The PDK used here is ASAP7 with modified .lib files: the timing, capacitance and power values were changed, while the .lef, .gds and wire RC files are unchanged. All results below are for the modified .lib, and differ from what the original PDK gives.

## src/rtl/vram_arbiter.sv

```systemverilog
// Single-port framebuffer arbiter: display reads have absolute priority and
// return a registered pixel colour 3 clk after pix_en; host writes fill idle slots.
module vram_arbiter #(
  parameter int FB_W          = 160,
  parameter int FB_H          = 120,
  parameter int WR_BLANK_ONLY = 0
) (
  input  logic        clk,
  input  logic        reset,
  input  logic        pix_en,
  input  logic [9:0]  pixel_x,
  input  logic [9:0]  pixel_y,
  input  logic        video_on,
  input  logic        hsync_in,
  input  logic        vsync_in,
  input  logic        wr_req,
  input  logic [14:0] wr_addr,
  input  logic [7:0]  wr_data,
  output logic        wr_ack,
  output logic [14:0] mem_addr,
  output logic        mem_we,
  output logic [7:0]  mem_wdata,
  input  logic [7:0]  mem_rdata,
  output logic [7:0]  rgb,
  output logic        hsync_out,
  output logic        vsync_out
);

  localparam logic [15:0] CELLS_C = 16'(FB_W * FB_H);

  typedef enum logic [1:0] {
    IDLE  = 2'd0,
    DREAD = 2'd1,
    DCAPT = 2'd2,
    WRITE = 2'd3
  } state_t;

  state_t      state_q, state_d;
  logic [14:0] mem_addr_q, mem_addr_d;
  logic        mem_we_q, mem_we_d;
  logic [7:0]  mem_wdata_q, mem_wdata_d;
  logic        wr_ack_q, wr_ack_d;
  logic [7:0]  rgb_q, rgb_d;
  logic [1:0]  blank_q, blank_d;
  logic [2:0]  hs_q, vs_q;

  logic [14:0] disp_addr_s;
  logic        wr_in_range_s;
  logic        wr_allow_s;
  logic        grant_s;
  logic        take_pix_s;
  logic        unused_s;

  // Row base = row * FB_W as a sum of constant shifts of the row index.
  function automatic logic [14:0] row_base(input logic [7:0] row);
    logic [14:0] acc;
    acc = 15'd0;
    for (int i = 0; i < 15; i++) begin
      if (FB_W[i]) acc = acc + ({7'd0, row} << i);
    end
    return acc;
  endfunction

  assign disp_addr_s   = row_base(pixel_y[9:2]) + {7'd0, pixel_x[9:2]};
  assign wr_in_range_s = ({1'b0, wr_addr} < CELLS_C);
  assign wr_allow_s    = (WR_BLANK_ONLY == 0) || !video_on;
  assign grant_s       = (state_q == IDLE) && !pix_en && wr_req && !wr_ack_q && wr_allow_s;
  // A pixel may arrive the cycle after a write grant, so WRITE also accepts it.
  assign take_pix_s    = pix_en && ((state_q == IDLE) || (state_q == WRITE));
  assign unused_s      = ^{pixel_x[1:0], pixel_y[1:0]};

  always_comb begin
    state_d     = state_q;
    mem_addr_d  = mem_addr_q;
    mem_wdata_d = mem_wdata_q;
    mem_we_d    = 1'b0;
    wr_ack_d    = 1'b0;
    rgb_d       = rgb_q;
    blank_d     = {blank_q[0], take_pix_s && !video_on};
    case (state_q)
      IDLE: begin
        if (take_pix_s && video_on) begin
          state_d    = DREAD;
          mem_addr_d = disp_addr_s;
        end else if (grant_s) begin
          state_d     = WRITE;
          mem_addr_d  = wr_addr;
          mem_wdata_d = wr_data;
          mem_we_d    = wr_in_range_s;
          wr_ack_d    = 1'b1;
        end else begin
          state_d = IDLE;
        end
      end
      DREAD: state_d = DCAPT;
      DCAPT: begin
        state_d = IDLE;
        rgb_d   = mem_rdata;
      end
      WRITE: begin
        if (take_pix_s && video_on) begin
          state_d    = DREAD;
          mem_addr_d = disp_addr_s;
        end else begin
          state_d = IDLE;
        end
      end
      default: state_d = IDLE;
    endcase
    if (blank_q[1]) begin
      rgb_d = 8'd0;
    end else begin
      rgb_d = rgb_d;
    end
  end

  always_ff @(posedge clk) begin
    if (reset) begin
      state_q     <= IDLE;
      mem_addr_q  <= 15'd0;
      mem_we_q    <= 1'b0;
      mem_wdata_q <= 8'd0;
      wr_ack_q    <= 1'b0;
      rgb_q       <= 8'd0;
      blank_q     <= 2'd0;
      hs_q        <= 3'd0;
      vs_q        <= 3'd0;
    end else begin
      state_q     <= state_d;
      mem_addr_q  <= mem_addr_d;
      mem_we_q    <= mem_we_d;
      mem_wdata_q <= mem_wdata_d;
      wr_ack_q    <= wr_ack_d;
      rgb_q       <= rgb_d;
      blank_q     <= blank_d;
      hs_q        <= {hs_q[1:0], hsync_in};
      vs_q        <= {vs_q[1:0], vsync_in};
    end
  end

  assign wr_ack    = wr_ack_q;
  assign mem_addr  = mem_addr_q;
  assign mem_we    = mem_we_q;
  assign mem_wdata = mem_wdata_q;
  assign rgb       = rgb_q;
  assign hsync_out = hs_q[2];
  assign vsync_out = vs_q[2];

endmodule

```

## config.mk

```make
export PLATFORM = asap7
export DESIGN_NAME = vram_arbiter
export DESIGN_NICKNAME = d
export VERILOG_FILES = /design/src/rtl/vram_arbiter.sv
export SDC_FILE = /design/constraint.sdc
export NUM_CORES = 1
export LEC_CHECK = 0
export BC_NLDM_LIB_FILES = /design/modified/asap7sc7p5t_AO_RVT_FF_nldm_211120.lib /design/modified/asap7sc7p5t_INVBUF_RVT_FF_nldm_220122.lib /design/modified/asap7sc7p5t_OA_RVT_FF_nldm_211120.lib /design/modified/asap7sc7p5t_SIMPLE_RVT_FF_nldm_211120.lib /design/modified/asap7sc7p5t_SEQ_RVT_FF_nldm_220123.lib
export BUFFER_PORTS_ARGS = -buffer_cell BUFx2_ASAP7_75t_R
export CAP_MARGIN = 20
export CORE_AREA = 1 1 12.2 12.4
export CORNER = BC
export DETAILED_ROUTE_END_ITERATION = 10
export DIE_AREA = 0 0 13.2 13.4
export GPL_ROUTABILITY_DRIVEN = 0
export SLEW_MARGIN = 5
export SYNTH_ARGS = -nofsm -noshare
export SYNTH_HDL_FRONTEND = slang
export SYNTH_SLANG_ARGS = --single-unit
```

## constraint.sdc

```tcl
# times in ps, capacitances in fF
create_clock -name clk -period 1490 [get_ports clk]
set_input_delay 298 -clock clk [delete_from_list [all_inputs] [get_ports clk]]
set_output_delay 298 -clock clk [all_outputs]
set_load 5 [all_outputs]
```

## asap7_excerpts/config.mk

```make
# Excerpt of asap7/config.mk
# A value set with ?= is a default, which the design's own settings replace.
export DONT_USE_CELLS          = *x1p*_ASAP7* *xp*_ASAP7*
export DONT_USE_CELLS          += SDF* ICG*
export MIN_ROUTING_LAYER       ?= M2
export MIN_CLK_ROUTING_LAYER   ?= M4
export MAX_ROUTING_LAYER       ?= M7
```

## asap7_excerpts/tech.lef

```lef
# Excerpt of asap7/lef/asap7_tech_1x_201209.lef
LAYER M1
  TYPE ROUTING ;
  DIRECTION VERTICAL ;
  PITCH 0.036 ;
  WIDTH 0.018 ;
END M1
LAYER M2
  TYPE ROUTING ;
  DIRECTION HORIZONTAL ;
  WIDTH 0.018 ;
  PITCH 0.045 0.036 ;
END M2
LAYER M3
  TYPE ROUTING ;
  DIRECTION VERTICAL ;
  PITCH 0.036 ;
  WIDTH 0.018 ;
END M3
LAYER M4
  TYPE ROUTING ;
  DIRECTION HORIZONTAL ;
  PITCH 0.048 ;
  WIDTH 0.024 ;
END M4
LAYER M5
  TYPE ROUTING ;
  DIRECTION VERTICAL ;
  PITCH 0.048 ;
  WIDTH 0.024 ;
END M5
LAYER M6
  TYPE ROUTING ;
  DIRECTION HORIZONTAL ;
  PITCH 0.064 ;
  WIDTH 0.032 ;
END M6
LAYER M7
  TYPE ROUTING ;
  DIRECTION VERTICAL ;
  PITCH 0.064 ;
  WIDTH 0.032 ;
  TYPE ROUTING ;
  DIRECTION VERTICAL ;
END M7
# Excerpt of asap7/lef/asap7sc7p5t_28_R_1x_220121a.lef
SITE asap7sc7p5t
  CLASS CORE ;
  SIZE 0.054 BY 0.270 ;
END asap7sc7p5t
```

## asap7_excerpts/setRC.tcl

```tcl
# Excerpt of asap7/setRC.tcl
# kohm/um and fF/um, for estimates until the routed wires are extracted.
set_layer_rc -layer M2 -resistance 4.62311E-02 -capacitance 1.84542E-01
set_layer_rc -layer M3 -resistance 3.63251E-02 -capacitance 1.53955E-01
set_layer_rc -layer M4 -resistance 2.03083E-02 -capacitance 1.89434E-01
set_layer_rc -layer M5 -resistance 1.93005E-02 -capacitance 1.71593E-01
set_layer_rc -layer M6 -resistance 1.18619E-02 -capacitance 1.76146E-01
set_layer_rc -layer M7 -resistance 1.25311E-02 -capacitance 1.47030E-01
set_wire_rc -signal -resistance 3.23151E-02 -capacitance 1.73323E-01
set_wire_rc -clock -resistance 5.13971E-02 -capacitance 1.44549E-01
```

## asap7_excerpts/modified/cells.lib

```liberty
/* Modified .lib (not the original ASAP7 values) */
/* Excerpt of the modified library that the flow read. Cells: for some kinds of gate, the type with
   the most instances after synthesis (run 1). It also covers part of the worst setup path after
   layout (run 1). Delay tables are given for some arcs of that path, cut to the rows and columns
   near its slews and loads. Where several tables fit an arc's edges, the slowest sets its delay;
   tables that set no delay on this path are left out. The other tables are samples, cut to their
   first index points. Units and nominal conditions, the same in each file, are given once.
   Everything else is left out. */
/* /design/modified/asap7sc7p5t_AO_RVT_FF_nldm_211120.lib (modified) */
library (asap7sc7p5t_AO_RVT_FF_nldm_211120) {
  delay_model : table_lookup;
  capacitive_load_unit (1,ff);
  leakage_power_unit : "1pW";
  time_unit : "1ps";
  voltage_unit : "1V";
  nom_voltage : 0.77;
  lu_table_template (delay_template_7x7_x1) {
    variable_1 : input_net_transition;
    variable_2 : total_output_net_capacitance;
  }
  power_lut_template (power_template_7x7_x1) {
    variable_1 : input_transition_time;
    variable_2 : total_output_net_capacitance;
  }
  cell (AO21x1_ASAP7_75t_R) {
    area : 0.08748;
    leakage_power () {
      value : 106.62;
    }
    pin (Y) {
      direction : output;
      function : "(A1 * A2) + (B)";
      internal_power () {
        related_pin : "B";
        when : "(!A1 * !A2)";
        rise_power (power_template_7x7_x1) {
          index_1 ("5, 10");
          index_2 ("0.72, 1.44, 2.88");
          values ( \
            "0.165669, 0.173463, 0.180222", \
            "0.157714, 0.164127, 0.171123" \
          );
        }
      }
    }
    pin (A1) {
      direction : input;
      capacitance : 0.899012;
      rise_capacitance : 0.899012;
      fall_capacitance : 0.886816;
    }
    pin (A2) {
      direction : input;
      capacitance : 0.919551;
      rise_capacitance : 0.919551;
      fall_capacitance : 0.919301;
    }
    pin (B) {
      direction : input;
      capacitance : 0.919971;
      rise_capacitance : 0.908886;
      fall_capacitance : 0.919971;
    }
  }
  cell (AO221x1_ASAP7_75t_R) {
    area : 0.1458;
    pin (Y) {
      direction : output;
      function : "(A1 * A2) + (B1 * B2) + (C)";
      timing () {
        related_pin : "C";
        timing_sense : positive_unate;
        timing_type : combinational;
        when : "(A1 * !A2 * !B1 * !B2)";
        cell_rise (delay_template_7x7_x1) {
          index_1 ("10, 20");
          index_2 ("0.72, 1.44, 2.88");
          values ( \
            "20.4008, 23.4201, 28.8504", \
            "24.1573, 27.1708, 32.6182" \
          );
        }
      }
    }
    pin (A1) {
      direction : input;
      capacitance : 0.760377;
      rise_capacitance : 0.749476;
      fall_capacitance : 0.760377;
    }
    pin (A2) {
      direction : input;
      capacitance : 0.710807;
      rise_capacitance : 0.706684;
      fall_capacitance : 0.710807;
    }
    pin (B1) {
      direction : input;
      capacitance : 0.827131;
      rise_capacitance : 0.82711;
      fall_capacitance : 0.827131;
    }
    pin (B2) {
      direction : input;
      capacitance : 0.7795;
      rise_capacitance : 0.7795;
      fall_capacitance : 0.772141;
    }
    pin (C) {
      direction : input;
      capacitance : 0.774897;
      rise_capacitance : 0.763698;
      fall_capacitance : 0.774897;
    }
  }
}
/* /design/modified/asap7sc7p5t_INVBUF_RVT_FF_nldm_220122.lib (modified) */
library (asap7sc7p5t_INVBUF_RVT_FF_nldm_211120) {
  lu_table_template (delay_template_7x7_x1) {
    variable_1 : input_net_transition;
    variable_2 : total_output_net_capacitance;
  }
  cell (BUFx2_ASAP7_75t_R) {
    area : 0.0729;
    leakage_power () {
      value : 133.077;
    }
    pin (Y) {
      direction : output;
      function : "A";
      timing () {
        related_pin : "A";
        timing_sense : positive_unate;
        timing_type : combinational;
        cell_fall (delay_template_7x7_x1) {
          index_1 ("5, 10");
          index_2 ("11.52, 23.04, 46.08");
          values ( \
            "32.9537, 49.7771, 83.2572", \
            "34.964, 51.806, 85.2749" \
          );
        }
      }
    }
    pin (A) {
      direction : input;
      capacitance : 0.8194;
      rise_capacitance : 0.8194;
      fall_capacitance : 0.818923;
    }
  }
  cell (INVx1_ASAP7_75t_R) {
    area : 0.04374;
    leakage_power () {
      value : 38.161;
    }
    pin (Y) {
      direction : output;
      function : "!A";
      timing () {
        related_pin : "A";
        timing_sense : negative_unate;
        timing_type : combinational;
        cell_rise (delay_template_7x7_x1) {
          index_1 ("40, 80, 160");
          index_2 ("1.44, 2.88, 5.76, 11.52");
          values ( \
            "15.3862, 21.4407, 30.6086, 45.8807", \
            "20.7902, 28.861, 41.2033, 59.6935", \
            "28.3053, 39.0587, 55.8996, 80.5968" \
          );
        }
      }
    }
    pin (A) {
      direction : input;
      capacitance : 0.779436;
      rise_capacitance : 0.779393;
      fall_capacitance : 0.779436;
    }
  }
}
/* /design/modified/asap7sc7p5t_OA_RVT_FF_nldm_211120.lib (modified) */
library (asap7sc7p5t_OA_RVT_FF_nldm_211120) {
  lu_table_template (delay_template_7x7_x1) {
    variable_1 : input_net_transition;
    variable_2 : total_output_net_capacitance;
  }
  power_lut_template (power_template_7x7_x1) {
    variable_1 : input_transition_time;
    variable_2 : total_output_net_capacitance;
  }
  cell (OA211x2_ASAP7_75t_R) {
    area : 0.11664;
    leakage_power () {
      value : 171.397;
    }
    pin (Y) {
      direction : output;
      function : "(A1 * B * C) + (A2 * B * C)";
      timing () {
        related_pin : "A1";
        timing_sense : positive_unate;
        timing_type : combinational;
        cell_rise (delay_template_7x7_x1) {
          index_1 ("5, 10, 20");
          index_2 ("1.44, 2.88, 5.76");
          values ( \
            "18.7782, 21.5762, 26.1974", \
            "20.1553, 22.8605, 27.5039", \
            "22.8067, 25.5775, 30.2035" \
          );
        }
      }
      internal_power () {
        related_pin : "C";
        when : "(!A1 * A2 * B)";
        rise_power (power_template_7x7_x1) {
          index_1 ("5, 10");
          index_2 ("1.44, 2.88, 5.76");
          values ( \
            "0.200753, 0.206001, 0.214079", \
            "0.198891, 0.203962, 0.212109" \
          );
        }
      }
    }
    pin (A1) {
      direction : input;
      capacitance : 0.535754;
      rise_capacitance : 0.531273;
      fall_capacitance : 0.535754;
    }
    pin (A2) {
      direction : input;
      capacitance : 0.564715;
      rise_capacitance : 0.564366;
      fall_capacitance : 0.564715;
    }
    pin (B) {
      direction : input;
      capacitance : 0.432647;
      rise_capacitance : 0.432647;
      fall_capacitance : 0.425988;
    }
    pin (C) {
      direction : input;
      capacitance : 0.442788;
      rise_capacitance : 0.442788;
      fall_capacitance : 0.434751;
    }
  }
}
/* /design/modified/asap7sc7p5t_SIMPLE_RVT_FF_nldm_211120.lib (modified) */
library (asap7sc7p5t_SIMPLE_RVT_FF_nldm_250407) {
  lu_table_template (delay_template_7x7) {
    variable_1 : input_net_transition;
    variable_2 : total_output_net_capacitance;
  }
  cell (AND2x2_ASAP7_75t_R) {
    area : 0.08748;
    cell_leakage_power : 165.415;
    leakage_power () {
      value : 165.415;
    }
    pin (Y) {
      direction : output;
      function : "(A * B)";
      timing () {
        related_pin : "B";
        timing_sense : positive_unate;
        timing_type : combinational;
        cell_rise (delay_template_7x7) {
          index_1 ("40, 80, 160, 320");
          index_2 ("1.44, 2.88");
          values ( \
            "29.748, 33.1646", \
            "35.8946, 39.3738", \
            "43.2387, 47.0107", \
            "51.3724, 55.6714" \
          );
        }
      }
    }
    pin (A) {
      direction : input;
      capacitance : 0.684288;
      rise_capacitance : 0.684288;
      fall_capacitance : 0.670626;
    }
    pin (B) {
      direction : input;
      capacitance : 0.698183;
      rise_capacitance : 0.697128;
      fall_capacitance : 0.698183;
    }
  }
  cell (FAx1_ASAP7_75t_R) {
    area : 0.20412;
    cell_leakage_power : 202.148;
    leakage_power () {
      value : 202.148;
    }
    pin (CON) {
      direction : output;
      function : "(!A * !B) + (!A * !CI) + (!B * !CI)";
      timing () {
        related_pin : "CI";
        timing_sense : negative_unate;
        timing_type : combinational;
        when : "(A * !B)";
        cell_fall (delay_template_7x7) {
          index_1 ("5, 10, 20");
          index_2 ("1.44, 2.88");
          values ( \
            "14.5906, 20.778", \
            "16.1226, 22.3392", \
            "19.2461, 25.4797" \
          );
        }
      }
    }
    pin (SN) {
      direction : output;
      function : "(A * B * !CI) + (A * !B * CI) + (!A * B * CI) + (!A * !B * !CI)";
    }
    pin (A) {
      direction : input;
      capacitance : 3.06492;
      rise_capacitance : 3.06492;
      fall_capacitance : 3.0621;
    }
    pin (B) {
      direction : input;
      capacitance : 3.36297;
      rise_capacitance : 3.35807;
      fall_capacitance : 3.36297;
    }
    pin (CI) {
      direction : input;
      capacitance : 2.47694;
      rise_capacitance : 2.47356;
      fall_capacitance : 2.47694;
    }
  }
  cell (NAND2x1_ASAP7_75t_R) {
    area : 0.08748;
    cell_leakage_power : 145.315;
    leakage_power () {
      value : 145.315;
    }
    pin (Y) {
      direction : output;
      function : "(!A) + (!B)";
      timing () {
        related_pin : "A";
        timing_sense : negative_unate;
        timing_type : combinational;
        cell_rise (delay_template_7x7) {
          index_1 ("5, 10, 20");
          index_2 ("0.72, 1.44, 2.88");
          values ( \
            "8.06514, 10.1475, 14.1953", \
            "9.76974, 11.8645, 15.9399", \
            "12.7861, 15.2785, 19.5146" \
          );
        }
      }
    }
    pin (A) {
      direction : input;
      capacitance : 1.4782;
      rise_capacitance : 1.4782;
      fall_capacitance : 1.43207;
    }
    pin (B) {
      direction : input;
      capacitance : 1.48035;
      rise_capacitance : 1.47815;
      fall_capacitance : 1.48035;
    }
  }
  cell (NOR2x1_ASAP7_75t_R) {
    area : 0.08748;
    cell_leakage_power : 66.5157;
    leakage_power () {
      value : 66.5157;
    }
    pin (Y) {
      direction : output;
      function : "(!A * !B)";
      timing () {
        related_pin : "A";
        timing_sense : negative_unate;
        timing_type : combinational;
        cell_rise (delay_template_7x7) {
          index_1 ("5, 10");
          index_2 ("0.72, 1.44, 2.88");
          values ( \
            "9.88478, 12.6369, 18.0196", \
            "11.6603, 14.5002, 19.9099" \
          );
        }
      }
    }
    pin (A) {
      direction : input;
      capacitance : 1.43806;
      rise_capacitance : 1.38963;
      fall_capacitance : 1.43806;
    }
    pin (B) {
      direction : input;
      capacitance : 1.45753;
      rise_capacitance : 1.45753;
      fall_capacitance : 1.45494;
    }
  }
  cell (OR2x2_ASAP7_75t_R) {
    area : 0.08748;
    cell_leakage_power : 205.054;
    leakage_power () {
      value : 205.054;
    }
    pin (Y) {
      direction : output;
      function : "(A) + (B)";
    }
    pin (A) {
      direction : input;
      capacitance : 0.574119;
      rise_capacitance : 0.561511;
      fall_capacitance : 0.574119;
    }
    pin (B) {
      direction : input;
      capacitance : 0.572042;
      rise_capacitance : 0.572042;
      fall_capacitance : 0.571471;
    }
  }
  cell (OR2x6_ASAP7_75t_R) {
    area : 0.17496;
    pin (Y) {
      direction : output;
      function : "(A) + (B)";
      timing () {
        related_pin : "B";
        timing_sense : positive_unate;
        timing_type : combinational;
        cell_rise (delay_template_7x7) {
          index_1 ("10, 20, 40");
          index_2 ("2.88, 5.76, 11.52");
          values ( \
            "18.3403, 20.3784, 23.8097", \
            "21.6887, 23.7157, 27.1345", \
            "26.8831, 28.9723, 32.4247" \
          );
        }
      }
    }
    pin (A) {
      direction : input;
      capacitance : 1.11296;
      rise_capacitance : 1.11296;
      fall_capacitance : 1.11205;
    }
    pin (B) {
      direction : input;
      capacitance : 1.10821;
      rise_capacitance : 1.08337;
      fall_capacitance : 1.10821;
    }
  }
  cell (XOR2x2_ASAP7_75t_R) {
    area : 0.16038;
    cell_leakage_power : 313.863;
    leakage_power () {
      value : 313.863;
    }
    pin (Y) {
      direction : output;
      function : "(A * !B) + (!A * B)";
      timing () {
        related_pin : "A";
        timing_sense : non_unate;
        timing_type : combinational;
        cell_rise (delay_template_7x7) {
          index_1 ("5, 10");
          index_2 ("1.44, 2.88, 5.76");
          values ( \
            "23.0015, 25.5757, 29.9579", \
            "24.4626, 27.0409, 31.4222" \
          );
        }
      }
    }
    pin (A) {
      direction : input;
      capacitance : 1.39416;
      rise_capacitance : 1.28621;
      fall_capacitance : 1.39416;
    }
    pin (B) {
      direction : input;
      capacitance : 1.51444;
      rise_capacitance : 1.51444;
      fall_capacitance : 1.50528;
    }
  }
}
/* /design/modified/asap7sc7p5t_SEQ_RVT_FF_nldm_220123.lib (modified) */
library (asap7sc7p5t_SEQ_RVT_FF_nldm_220123) {
  lu_table_template (delay_template_7x7) {
    variable_1 : input_net_transition;
    variable_2 : total_output_net_capacitance;
  }
  power_lut_template (passive_power_template_7x1) {
    variable_1 : input_transition_time;
  }
  cell (DFFHQNx1_ASAP7_75t_R) {
    area : 0.2916;
    leakage_power () {
      value : 189.879;
    }
    pin (QN) {
      direction : output;
      function : "IQN";
      timing () {
        related_pin : "CLK";
        timing_sense : non_unate;
        timing_type : rising_edge;
        cell_rise (delay_template_7x7) {
          index_1 ("5, 10, 20");
          index_2 ("0.72, 1.44, 2.88");
          values ( \
            "60.7588, 66.7552, 76.5592", \
            "63.59, 69.5147, 79.33", \
            "68.2051, 74.205, 84.0073" \
          );
        }
      }
    }
    pin (CLK) {
      direction : input;
      capacitance : 0.642072;
      rise_capacitance : 0.636462;
      fall_capacitance : 0.642072;
      internal_power () {
        when : "(!D * !QN)";
        fall_power (passive_power_template_7x1) {
          index_1 ("5, 10");
          values ( \
            "0.861327, 0.854374" \
          );
        }
      }
    }
    pin (D) {
      direction : input;
      capacitance : 0.76426;
      rise_capacitance : 0.76426;
      fall_capacitance : 0.761685;
    }
    ff (IQN,IQNN) {
      clocked_on : "CLK";
      next_state : "!D";
    }
  }
}
```

# results with the modified .lib
* Word level (Yosys, flattened, before mapping) *
Index checks and enable logic that the tools add are counted.

storage, ports and cells
  word-level logic and storage cells = 46
  bits in registers = 43
  output and inout bits = 35

cells by class
  equality and inequality tests = 5
  $add $sub $neg = 2
  multiplexer cells = 9
  order comparisons = 1
  bitwise gates (word level) = 3
  reduce and logical (&&, ||, !) cells = 17

operators with widths
  kind                    count
  $mux W15                3
  $pmux W15 S2            1
  $add A13 B15 Y15        1
  $add A15 B8 Y15         1
  $lt A15 B15 Y1 const B  1
  $pmux W2 S4             1
  $logic_and A1 B1 Y1     6
  $reduce_and A3 Y1       2
  $eq A2 B2 Y1 const B    2
  $mux W2                 2
  $reduce_or A4 Y1        1
  $logic_not A1 Y1        3
  $ne A3 B1 Y1 const B    1
  $not A1 Y1              3
  $reduce_or A3 Y1        1
  $eq A2 B1 Y1 const B    1
  $logic_not A2 Y1        1
  $mux W1                 2
  $ne A2 B1 Y1 const B    1
  $reduce_bool A2 Y1      1
  $reduce_or A2 Y1        1
  $logic_or A1 B1 Y1      1

* Logic depth before layout (Yosys ltp) *
Gate-level depths: netlist (run 1).

  word-level depth = 7
  gate-level depth with buffers = 12
  gate-level depth less buffers = 12

* Worst setup path after synthesis (run 1) *
No wires, ideal clock.

  path kind = input to register
  start point = input port pixel_y[4]
  end point = register mem_addr_q[13], in the netlist mem_addr[13]
  required time = 1469.5 ps
  buffers on the path = 1
  data arrival time = 665.2 ps
  slack = 804.4 ps
  stages = 12
  cell sequence = BUFx6f > INVx1 > FAx1 > AND2x2 > FAx1 > INVx1 > AO32x1 > AND3x2 > OR2x6 > AO211x2 > AO221x1 > AO221x2

between the ends
  word-level cells in the longest chain between the ends = 4
  elaborated cells between the ends (all ways) = 5
  classes of those cells = add/sub (2); mux (3)

ends and longest elaborated chain
  element                      line     RTL
  start, declared              12       input logic [9:0] pixel_y,
  $add A13 B15 Y15 *           59       if (FB_W[i]) acc = acc + ({7'd0, row} << i);
  $add A15 B8 Y15 *            64       assign disp_addr_s = row_base(pixel_y[9:2]) + {7'd0, pixel_x[9:2]};
  $mux W15 (on tied branches)  101, 82
  $pmux W15 S2 *               80       case (state_q)
  end signal, assigned         130      mem_addr_q <= mem_addr_d;
  end, declared                39       logic [14:0] mem_addr_q, mem_addr_d;

Every way passes the cells marked *; elsewhere a longest branch is shown, timed or not. The select of a mux whose other input is x is not followed.
A chain may end at the register's enable or synchronous reset.

* Final worst setup path (run 1) *
Ends and elaborated chain as after synthesis.

* Use of the excerpt's cells after synthesis (run 1) *
instances and area
  cell                           count  area of all instances (sq um)
  INVx1                          48     2.100
  DFFHQNx1                       43     12.539
  AO21x1                         34     2.974
  OA211x2                        29     3.383
  AND2x2                         17     1.487
  OR2x2                          11     0.962
  BUFx2                          11     0.802
  NAND2x1                        8      0.700
  NOR2x1                         8      0.700
  XOR2x2                         6      0.962
  FAx1                           3      0.612
  OR2x6                          1      0.175
  AO221x1                        1      0.146
  types not in the excerpt (30)  68     8.792
  all cells                      288    36.333

* Cell delays on the worst setup path of the routed design (run 1) *
Extracted parasitics: loads include the wires, and delays are computed at the effective capacitance, not at the whole load.

launch
  path kind = input to register
  input arrival = 298.0 ps

arc by arc
  cell     timing arc  transitions   input wire delay (ps)  slew at the input (ps)  load capacitance (fF)  arc delay (ps)
  BUFx2    A to Y      fall to fall  0.1                    0.2                     12.77                  31.3
  INVx1    A to Y      fall to rise  2.7                    47.1                    3.67                   25.3
  FAx1     CI to SN    rise to rise  0.3                    33.1                    5.05                   89.2
  AND2x2   B to Y      rise to rise  0.3                    110.0                   2.54                   41.3
  FAx1     CI to CON   rise to fall  0.2                    18.7                    2.45                   23.1
  INVx1    A to Y      fall to rise  0.1                    44.3                    2.52                   20.6
  AO32x1   A2 to Y     rise to rise  0.1                    25.8                    0.86                   28.6
  AND3x2   C to Y      rise to rise  0.1                    16.0                    1.93                   31.2
  OR2x6    B to Y      rise to rise  0.2                    15.9                    5.41                   21.9
  AO211x2  A1 to Y     rise to rise  0.3                    11.2                    0.93                   28.8
  AO221x1  C to Y      rise to rise  0.1                    10.7                    1.05                   22.0
  AO221x2  A1 to Y     rise to rise  0.2                    15.6                    0.81                   34.5

at the end point
  data arrival time = 700.3 ps
  required time = 1530.0 ps
  slack = 829.6 ps

# results with the modified .lib
==> key figures, run 1 <==
Power and ir drop
  – VDD IR max: 0.905 mV
  – Leakage power: 43.0 nW
  – Pwr/cell area: 2920 mW/mm²

Worst setup path
  – Cell chain of the critical path: BUFx2 > INVx1 > FAx1 > AND2x2 > FAx1 > INVx1 > AO32x1 > AND3x2 > OR2x6 > AO211x2 > AO221x1 > AO221x2
  – Flop2flop setup slack: 1071 ps
  – CP max stage delay: 89 ps
  – Max FO, Critical Path: 12
  – Startpoint class of the critical path: primary input
  – CP arrival: 700 ps
  – Slowest stage cell on the critical path: FAx1
  – CP required: 1530 ps
  – Crit path kind: in2reg
  – Critical path endpoint category: flip-flop

Detailed routing
  – TritonRoute pass-1 iters: 4
  – Wire per inst: 1.74 µm
  – Max layer used: M5
  – Routed M3 length: 346 µm
  – Post-route ant nets: 0
  – Via density: 6.21
  – WL M2: 318 µm
  – DR WL M4: 64 µm
  – Total wire length: 790 µm
  – Vias: 2814
  – DRC viols: 0
  – DRT iter0 DRCs: 43

Floorplanning
  – Core Area: 123 µm²
  – Die W: 13.2 µm
  – Row cnt: 41
  – Ports: 93
  – Initial Util: 29.5%
  – DIE AREA: 177 µm²
  – Die H: 13.4 µm

STA
  – Min setup slack post-route: 830 ps
  – Worst-Margin Slew: 166 ps
  – Setup-failing EPs final: 0
  – Final period utilization: 44.3%
  – Crit path time final: 660 ps
  – Maximum clock frequency: 1.51 GHz
  – Setup TNS: 0 ps
  – Final hold vios: 0
  – RSZ-0062 raised after global routing: no
  – Layout Skew: 3.76 ps
  – Slew Viols, Final: 0
  – Worst rel slew slack: 48.2%
  – Hold_ws: 63.9 ps

Synthesis
  – Yosys top cell area share: 34.5%
  – Syn Nets: 349
  – Post-synthesis register bit count: 43
  – Yosys cell types: 43
  – Yosys top cell by area: DFFHQNx1
  – Synth Cell Area: 36.3 µm²
  – Synth Flop Type: DFFHQNx1
  – Top cells by area, synth: DFFHQNx1 (35%), OA211x2 (9.3%), AO21x1 (8.2%), INVx1 (5.8%), AND2x2 (4.1%)
  – Sequential area share after synthesis: 34.5%
  – Asr flop ratio synth: 0%
  – Count leader, synth: INVx1
  – Post-Synthesis Cells: 288
  – Commonest cells in the netlist: INVx1 (48), DFFHQNx1 (43), AO21x1 (34)
  – Ys Warns: 1
  – Syn avg cell area: 0.126 µm²

Finish
  – Seq. cell area: 12.5 µm²
  – Fraction of layout cells with a size suffix above 1: 50.4%
  – Non-Filler Instances: 453
  – Post-layout nets: 431
  – Synth-to-layout area growth: 23.7%
  – Diode count: 0
  – Post-route cell area: 44.9 µm²
  – Multi-input logic area: 20.5 µm²
  – Fillers: 621

GRT
  – Vias in the first global route: 2702
  – Grt ovf: 0
  – Total track usage: 5.52%
  – Largest net degree at the start of global routing: 28
  – Global-route wire length before repair: 1260 µm

Status
  – Status: completed

Clock tree
  – CTS H-tree lvls: 2
  – CTS sink cnt: 43
  – Root Driver: BUFx4
  – Reg clk slew, reported paths: 26 ps
  – Post-CTS Resized: 0
  – Maximum buffer depth of the clock tree: 2
  – TritonCTS clock tree: built
  – Num CTS Buffers: 5
  – Hold buffer count at cts: 0
  – Clock Latency Late Sink: 57 ps
  – Post-CTS Setup Bufs: 0

Place
  – Detail Placement HPWL: 613 µm
  – Post-DP Area: 44.1 µm²
  – Placed Cells: 445
  – Worst slack, placed: 754 ps
  – Buffers on Ports: 88

Job
  – MaxCap Viol Count: 0

Worst hold path
  – Hold crit path type: reg2reg
-- cell type report --
| type | count | area share (%) |
|---|---|---|
| flip-flops and latches | 43 | 27.9 |
| multi-input cells | 182 | 45.5 |
| well taps | 82 | 5.32 |
| repair buffers | 89 | 14.6 |
| inverters | 49 | 4.80 |
| clock inverters | 2 | 0.195 |
| clock buffers | 6 | 1.65 |
-- critical path: cells and delay by family --
| family | cells | cell delay [ps] |
|---|---|---|
| adders and majority gates | 2 | 112 |
| AOI/OAI and AO/OA | 4 | 114 |
| buffers and inverters | 3 | 77 |
| and+or+nand+nor | 3 | 94 |
-- cell families (layout without fill, tap and decap cells) --
logic type / count (synthesis) / count (layout) / synth area share (%)
AOI/OAI and AO/OA: 91 / 91 / 28.7
and+or+nand+nor: 72 / 72 / 19.0
buffers and inverters: 63 / 146 / 9.19
DFF: 43 / 43 / 34.5
xor gates and xnor gates: 13 / 13 / 5.82
adders and majority gates: 6 / 6 / 2.77
-- state kept, by name (all words and copies together) (netlist names) --
signal and flops:
wr_ack 1, mem_we 1, blank_q 2, hs_q 3, mem_wdata 8, mem_addr 15
vs_q 3, rgb 8, state_q 2
-- through the flow --
step,total power [mW],utilization (%)
after floorplan,0.0970,-
after CTS,0.132,36.5
after global placement,0.106,35.7
after global routing,0.135,36.5
after detailed placement,0.106,35.8
final,0.131,36.5
-- layout by cell type (no fill, tap or decap), types with 2 or more instances in the layout --
cell | netlist | layout
AND2x2 | 17 | 17
AND2x4 | 3 | 3
AND3x1 | 11 | 11
AND4x1 | 5 | 5
AO21x1 | 34 | 34
AO31x2 | 2 | 2
AO32x1 | 5 | 5
AOI211x1 | 5 | 5
BUFx2 | 11 | 88
BUFx4 | 0 | 5
DFFHQNx1 | 43 | 43
FAx1 | 3 | 3
INVx1 | 48 | 50
MAJx2 | 3 | 3
NAND2x1 | 8 | 8
NOR2x1 | 8 | 8
OA211x2 | 29 | 29
OA21x2 | 4 | 4
OAI21x1 | 2 | 2
OR2x2 | 11 | 11
OR3x1 | 3 | 3
XNOR2x2 | 5 | 5
XOR2x2 | 6 | 6
-- power breakdown --
part	leakage [nW]	total, mW	internal (mW)	switching (mW)
Combinational	33.2	0.0450	0.0203	0.0247
Sequential	8.80	0.0588	0.0569	0.00189
Clock	0.970	0.0271	0.0105	0.0167
-- worst paths after layout --
kind                            startpoint            to  depth (start not counted)
worst max-delay path            pixel_y[4]  mem_addr[13]                         12
worst min-delay path            blank_q[0]    blank_q[1]                          1
worst max register to register  state_q[0]  mem_addr[12]                          5
worst min register to register  blank_q[0]    blank_q[1]                          1
-- metal layers --
metal / vias to the layer above / GRT usage (%)
M7: - / 0
M6: 0 / 0
M5: 0 / 2.76
M4: 56 / 1.96
M3: 163 / 10.2
M2: 1459 / 12.3
M1: 1136 / -
(Power assumes the default switching activity.)
==> inputs of run 2 (changes only) <==
==> constraint.sdc (replaced) <==
# times in ps, capacitances in fF
create_clock -name clk -period 650 [get_ports clk]
set_input_delay 130 -clock clk [delete_from_list [all_inputs] [get_ports clk]]
set_output_delay 130 -clock clk [all_outputs]
set_load 5 [all_outputs]
# results with the modified .lib
==> key figures, run 2 (same netlist as run 1, synthesis figures left out) <==
Status
  – Status: completed

GRT
  – Vias in the first global route: 2716
  – Grt ovf: 0
  – Global-route wire length before repair: 1230 µm
  – Total track usage: 5.39%
  – Largest net degree at the start of global routing: 28

Detailed routing
  – Vias: 2797
  – Via density: 6.17
  – DRT iter0 DRCs: 78
  – Wire per inst: 1.71 µm
  – DRC viols: 0
  – Total wire length: 774 µm
  – TritonRoute pass-1 iters: 3
  – Post-route ant nets: 0

Power and ir drop
  – Leakage power: 43.2 nW
  – Pwr/cell area: 6830 mW/mm²
  – VDD IR max: 3.37 mV

Finish
  – Post-route cell area: 45.1 µm²
  – Max reg flops: 15
  – Synth-to-layout area growth: 24.1%
  – Diode count: 0
  – Commonest non-fill, non-tap cell in the layout: BUFx2
  – Fraction of layout cells with a size suffix above 1: 50.9%
  – Post-layout nets: 431
  – Most frequent cells in the layout: BUFx2 (88), INVx1 (48), DFFHQNx1 (43)

Worst setup path
  – Reg2reg start: state_q[0]
  – Buf+Inv Stages, Crit Path: 3
  – FF-to-FF path depth: 5
  – Flop2flop setup slack: 232 ps
  – CP arrival: 533 ps
  – R2r endpoint: mem_addr[12]
  – Crit-path leading delay family: compound AO/OA/AOI/OAI gates
  – Max FO, Critical Path: 12
  – Slowest stage cell on the critical path: FAx1
  – Startpoint class of the critical path: primary input
  – Cell chain of the critical path: BUFx2 > INVx1 > FAx1 > AND2x2 > FAx1 > INVx1 > AO32x1 > AND3x2 > OR2x6 > AO211x2 > AO221x1 > AO221x2
  – Crit path kind: in2reg
  – Critical path endpoint category: flip-flop
  – CP max stage delay: 89 ps
  – CP required: 690 ps

Clock tree
  – CTS H-tree lvls: 2
  – Clock Latency Late Sink: 57 ps
  – Post-CTS Resized: 0
  – Root Driver: BUFx4
  – Post-CTS Setup Bufs: 0
  – Num CTS Buffers: 5
  – Reg clk slew, reported paths: 26 ps
  – CTS sink cnt: 43
  – Hold buffer count at cts: 0
  – Maximum buffer depth of the clock tree: 2
  – TritonCTS clock tree: built

Floorplanning
  – DIE AREA: 177 µm²
  – Initial Util: 29.5%
  – Ports: 93
  – Die W: 13.2 µm
  – Row cnt: 41
  – Die H: 13.4 µm
  – Core Area: 123 µm²

Place
  – Buffers on Ports: 88
  – Detail Placement HPWL: 606 µm
  – Post-DP Area: 44.1 µm²

STA
  – Crit path time final: 493 ps
  – RSZ-0062 raised after global routing: no
  – Hold_ws: 65.9 ps
  – Slew Viols, Final: 0
  – Final hold vios: 0
  – Worst-Margin Slew: 167 ps
  – Worst rel slew slack: 47.7%
  – Setup-failing EPs final: 0
  – Final period utilization: 75.9%
  – Setup TNS: 0 ps
  – Layout Skew: 3.25 ps
  – Maximum clock frequency: 2.03 GHz

Worst hold path
  – HP Start: hs_q[1]
  – Hold crit path type: reg2reg
  – Hold path depth: 1
  – WHS Endpoint: hs_q[2]

Job
  – MaxCap Viol Count: 0
run 2: cell types whose count changed in the layout (fill, tap and decap cells not counted):
cell,before,now
INVx1,50,48
BUFx8,0,1
INVx3,0,1
run 2: area by class of cell:
cell class              instances  area, µm²
fillers                       625       78.0
multi-input cells             182       20.5
flip-flops and latches         43       12.5
repair buffers                 89       6.56
well taps                      82       2.39
inverters                      49       2.16
clock buffers                   7      0.919
clock inverters                 1     0.0729
run 2: worst reg2reg max path, stage by stage (launching register included):
cell and delay (ps):
DFFHQNx1 138, NOR2x1 76, AOI22x1 104, AND2x2 45, AO32x1 28, AO21x2 19
run 2: worst max path at each step:
stage	cells past startpoint	start	slack, ps	end
finish	12	pixel_y[4]	157	mem_addr[13]
CTS	12	pixel_y[4]	158	mem_addr[13]
detailed placement	12	pixel_y[4]	81	mem_addr[13]
floorplan	12	pixel_y[4]	132	mem_addr[13]
global placement	12	pixel_y[4]	86	mem_addr[13]
global route	12	pixel_y[4]	145	mem_addr[13]
run 2: power breakdown:
group	total (mW)	switching, mW	internal, mW
registers	0.135	0.00437	0.131
clock network	0.0699	0.0402	0.0297
logic	0.103	0.0565	0.0464
total	0.308	0.101	0.207
run 2: per-layer routing:
metal / wire length, µm / vias up / GRT usage, % / part of all wire, %
M1: - / 1135 / - / -
M2: 310 / 1449 / 11.6 / 40
M3: 343 / 156 / 10.0 / 44
M4: 66 / 57 / 2.32 / 8.5
M5: 54 / 0 / 2.69 / 7.0
M6: 0 / 0 / 0 / 0
M7: 0 / - / 0 / 0
run 2: through the flow:
step | utilization, % | cells | power, mW | setup WS (ps)
2_1_floorplan | - | 288 | 0.222 | 132
6_report | 36.6 | 453 | 0.308 | 157
5_1_grt | 36.6 | 453 | 0.318 | 145
4_1_cts | 36.6 | 453 | 0.311 | 158
3_3_place_gp | 35.7 | 444 | 0.242 | 86.1
3_5_place_dp | 35.8 | 445 | 0.243 | 80.5
==> inputs of run 3 (changes only) <==
--- a/config.mk
+++ b/config.mk
@@ -5,13 +5,14 @@
 export SDC_FILE = /design/constraint.sdc
 export NUM_CORES = 1
 export LEC_CHECK = 0
+export ABC_AREA = 1
 export BC_NLDM_LIB_FILES = /design/modified/asap7sc7p5t_AO_RVT_FF_nldm_211120.lib /design/modified/asap7sc7p5t_INVBUF_RVT_FF_nldm_220122.lib /design/modified/asap7sc7p5t_OA_RVT_FF_nldm_211120.lib /design/modified/asap7sc7p5t_SIMPLE_RVT_FF_nldm_211120.lib /design/modified/asap7sc7p5t_SEQ_RVT_FF_nldm_220123.lib
 export BUFFER_PORTS_ARGS = -buffer_cell BUFx2_ASAP7_75t_R
 export CAP_MARGIN = 20
-export CORE_AREA = 1 1 12.2 12.4
+export CORE_AREA = 1 1 12 12.2
 export CORNER = BC
 export DETAILED_ROUTE_END_ITERATION = 10
-export DIE_AREA = 0 0 13.2 13.4
+export DIE_AREA = 0 0 13 13.2
 export GPL_ROUTABILITY_DRIVEN = 0
 export SLEW_MARGIN = 5
 export SYNTH_ARGS = -nofsm -noshare
==> constraint.sdc (replaced) <==
# times in ps, capacitances in fF
create_clock -name clk -period 490 [get_ports clk]
set_input_delay 98 -clock clk [delete_from_list [all_inputs] [get_ports clk]]
set_output_delay 98 -clock clk [all_outputs]
set_load 5 [all_outputs]
# results with the modified .lib
==> key figures, run 3 <==
Clock tree
  – Reg clk slew, reported paths: 29 ps
  – Post-CTS Setup Bufs: 0
  – Maximum buffer depth of the clock tree: 2
  – TritonCTS clock tree: built
  – Num CTS Buffers: 5
  – Hold buffer count at cts: 0
  – Post-CTS Resized: 0
  – Clock Latency Late Sink: 59 ps
  – Root Driver: BUFx4
  – CTS H-tree lvls: 2
  – CTS sink cnt: 43

Worst setup path
  – Cell chain of the critical path: NAND2x2 > INVx5 > OR4x2 > OAI21x1 > INVx6 > OR3x1 > AO21x1 > INVx1
  – Crit path kind: reg2reg
  – CP max stage delay: 98 ps
  – Crit-path leading delay family: simple AND/OR/NAND/NOR gates
  – CP arrival: 401 ps
  – Critical Path Stages: 8
  – Startpoint class of the critical path: flip-flop
  – Critical path endpoint category: flip-flop
  – Max FO, Critical Path: 17
  – Reg2reg start: state_q[0]
  – CP required: 537 ps
  – Slowest stage cell on the critical path: DFFHQNx1
  – Buf+Inv Stages, Crit Path: 3
  – Crit path launch: state_q[0]
  – FF-to-FF path depth: 8

Detailed routing
  – Total wire length: 694 µm
  – Vias: 2552
  – TritonRoute pass-1 iters: 3
  – WL M2: 296 µm
  – DRC viols: 0
  – Post-route ant nets: 0
  – Via density: 5.20
  – DRT iter0 DRCs: 16
  – Wire per inst: 1.41 µm
  – Routed M3 length: 289 µm
  – DR WL M4: 54 µm

Finish
  – Diode count: 0
  – Commonest non-fill, non-tap cell in the layout: INVx1
  – Post-route cell area: 44.4 µm²
  – Fraction of layout cells with a size suffix above 1: 32.0%
  – Util after Layout: 36.6%
  – Max reg flops: 15
  – Fillers: 645
  – Synth-to-layout area growth: 25.5%
  – Most frequent cells in the layout: INVx1 (104), BUFx2 (88), AO21x1 (47)
  – Post-layout nets: 469

STA
  – Slew Viols, Final: 0
  – Worst rel slew slack: 43.7%
  – Worst-Margin Slew: 180 ps
  – Layout Skew: 4.38 ps
  – Setup-failing EPs final: 0
  – Final hold vios: 0
  – Maximum clock frequency: 2.82 GHz
  – Hold_ws: 44.0 ps
  – Setup TNS: 0 ps
  – RSZ-0062 raised after global routing: no
  – Crit path time final: 355 ps
  – Final period utilization: 72.3%

Synthesis
  – Synth Cell Area: 35.3 µm²
  – Count leader, synth: INVx1
  – Yosys cell types: 26
  – Asr flop ratio synth: 0%
  – Ys Warns: 1
  – Post-synthesis register bit count: 43
  – Syn Nets: 379
  – Sequential area share after synthesis: 35.5%
  – Post-Synthesis Cells: 318
  – Syn avg cell area: 0.111 µm²
  – Top cells by area, synth: DFFHQNx1 (35%), INVx1 (13%), AO21x1 (12%), OAI21x1 (8.3%), NAND2x1 (6.4%)
  – Commonest cells in the netlist: INVx1 (104), AO21x1 (47), DFFHQNx1 (43)
  – Synth Flop Type: DFFHQNx1
  – Yosys top cell area share: 35.5%
  – Yosys top cell by area: DFFHQNx1

Floorplanning
  – Die H: 13.2 µm
  – Row cnt: 41
  – Initial Util: 29.1%
  – Die W: 13 µm
  – DIE AREA: 172 µm²
  – Ports: 93
  – Core Area: 121 µm²

GRT
  – Largest net degree at the start of global routing: 19
  – Global-route wire length before repair: 1110 µm
  – Grt ovf: 0
  – Vias in the first global route: 2495
  – Total track usage: 5.00%

Worst hold path
  – Hold path depth: 3
  – Hold crit path type: in2reg
  – HP Start: hsync_in

Place
  – Buffers on Ports: 88
  – Post-DP Area: 43.6 µm²
  – Detail Placement HPWL: 579 µm

Status
  – Status: completed

Power and ir drop
  – VDD IR max: 3.30 mV
  – Leakage power: 38.0 nW
  – Pwr/cell area: 9080 mW/mm²

Job
  – MaxCap Viol Count: 0
## run 3: cell count changes in the layout (fill, tap and decap cells not counted), sizes merged, moves of 13 or more
cell	before	now
AND2	20	5
AO21	35	48
INV	50	113
NAND2	9	29
OA211	29	0
OAI21	2	25
## run 3: tightest hold or removal path: cells and delay by family
kind	cells	cell delay, ps
buffers and inverters	2	20
and+or+nand+nor	1	9
## run 3: cell families (layout without fill, tap and decap cells)
| family | after synthesis | count (layout) | synth area share (%) |
|---|---|---|---|
| buffers and inverters | 117 | 208 | 16.3 |
| xor gates and xnor gates | 15 | 15 | 6.81 |
| DFF | 43 | 43 | 35.5 |
| adders and majority gates | 3 | 3 | 1.73 |
| AOI/OAI and AO/OA | 89 | 89 | 26.1 |
| and+or+nand+nor | 51 | 51 | 13.6 |
## run 3: where the power goes
group          total (mW)  internal, mW  switching, mW
registers           0.182         0.174        0.00791
clock network      0.0846        0.0254         0.0592
logic               0.136        0.0544         0.0818
## run 3: final cells by class
class | count | area [µm²] | share of cell area, %
Multi-Input combinational cell | 158 | 17.0 | 38.4
Sequential cell | 43 | 12.5 | 28.3
Tap cell | 82 | 2.39 | 5.39
Clock inverter | 3 | 0.292 | 0.657
Inverter | 110 | 5.00 | 11.3
Clock buffer | 5 | 0.510 | 1.15
Timing Repair Buffer | 90 | 6.59 | 14.9
## run 3: final timing paths
check                               endpoint  slack [ps]
worst max-delay path             mem_addr[5]         135
worst min-delay path                 hs_q[0]          44
worst max register to register   mem_addr[5]         135
worst min register to register  mem_addr[14]          62
## run 3: per-stage QoR
stage          power, mW  std cells  setup WS (ps)
3_5_place_dp       0.325        483           68.3
4_1_cts            0.407        491            133
5_1_grt            0.416        491            123
3_3_place_gp       0.325        483           73.2
6_report           0.403        491            135
2_1_floorplan      0.298        318            112
## run 3: per-layer routing
layer / up-vias / share of wire [%] / global-route usage [%]
M1: 1118 / - / -
M7: - / 0 / 0
M5: 0 / 7.8 / 2.83
M4: 55 / 7.8 / 2.05
M2: 1255 / 43 / 11.2
M6: 0 / 0 / 0
M3: 124 / 42 / 8.80
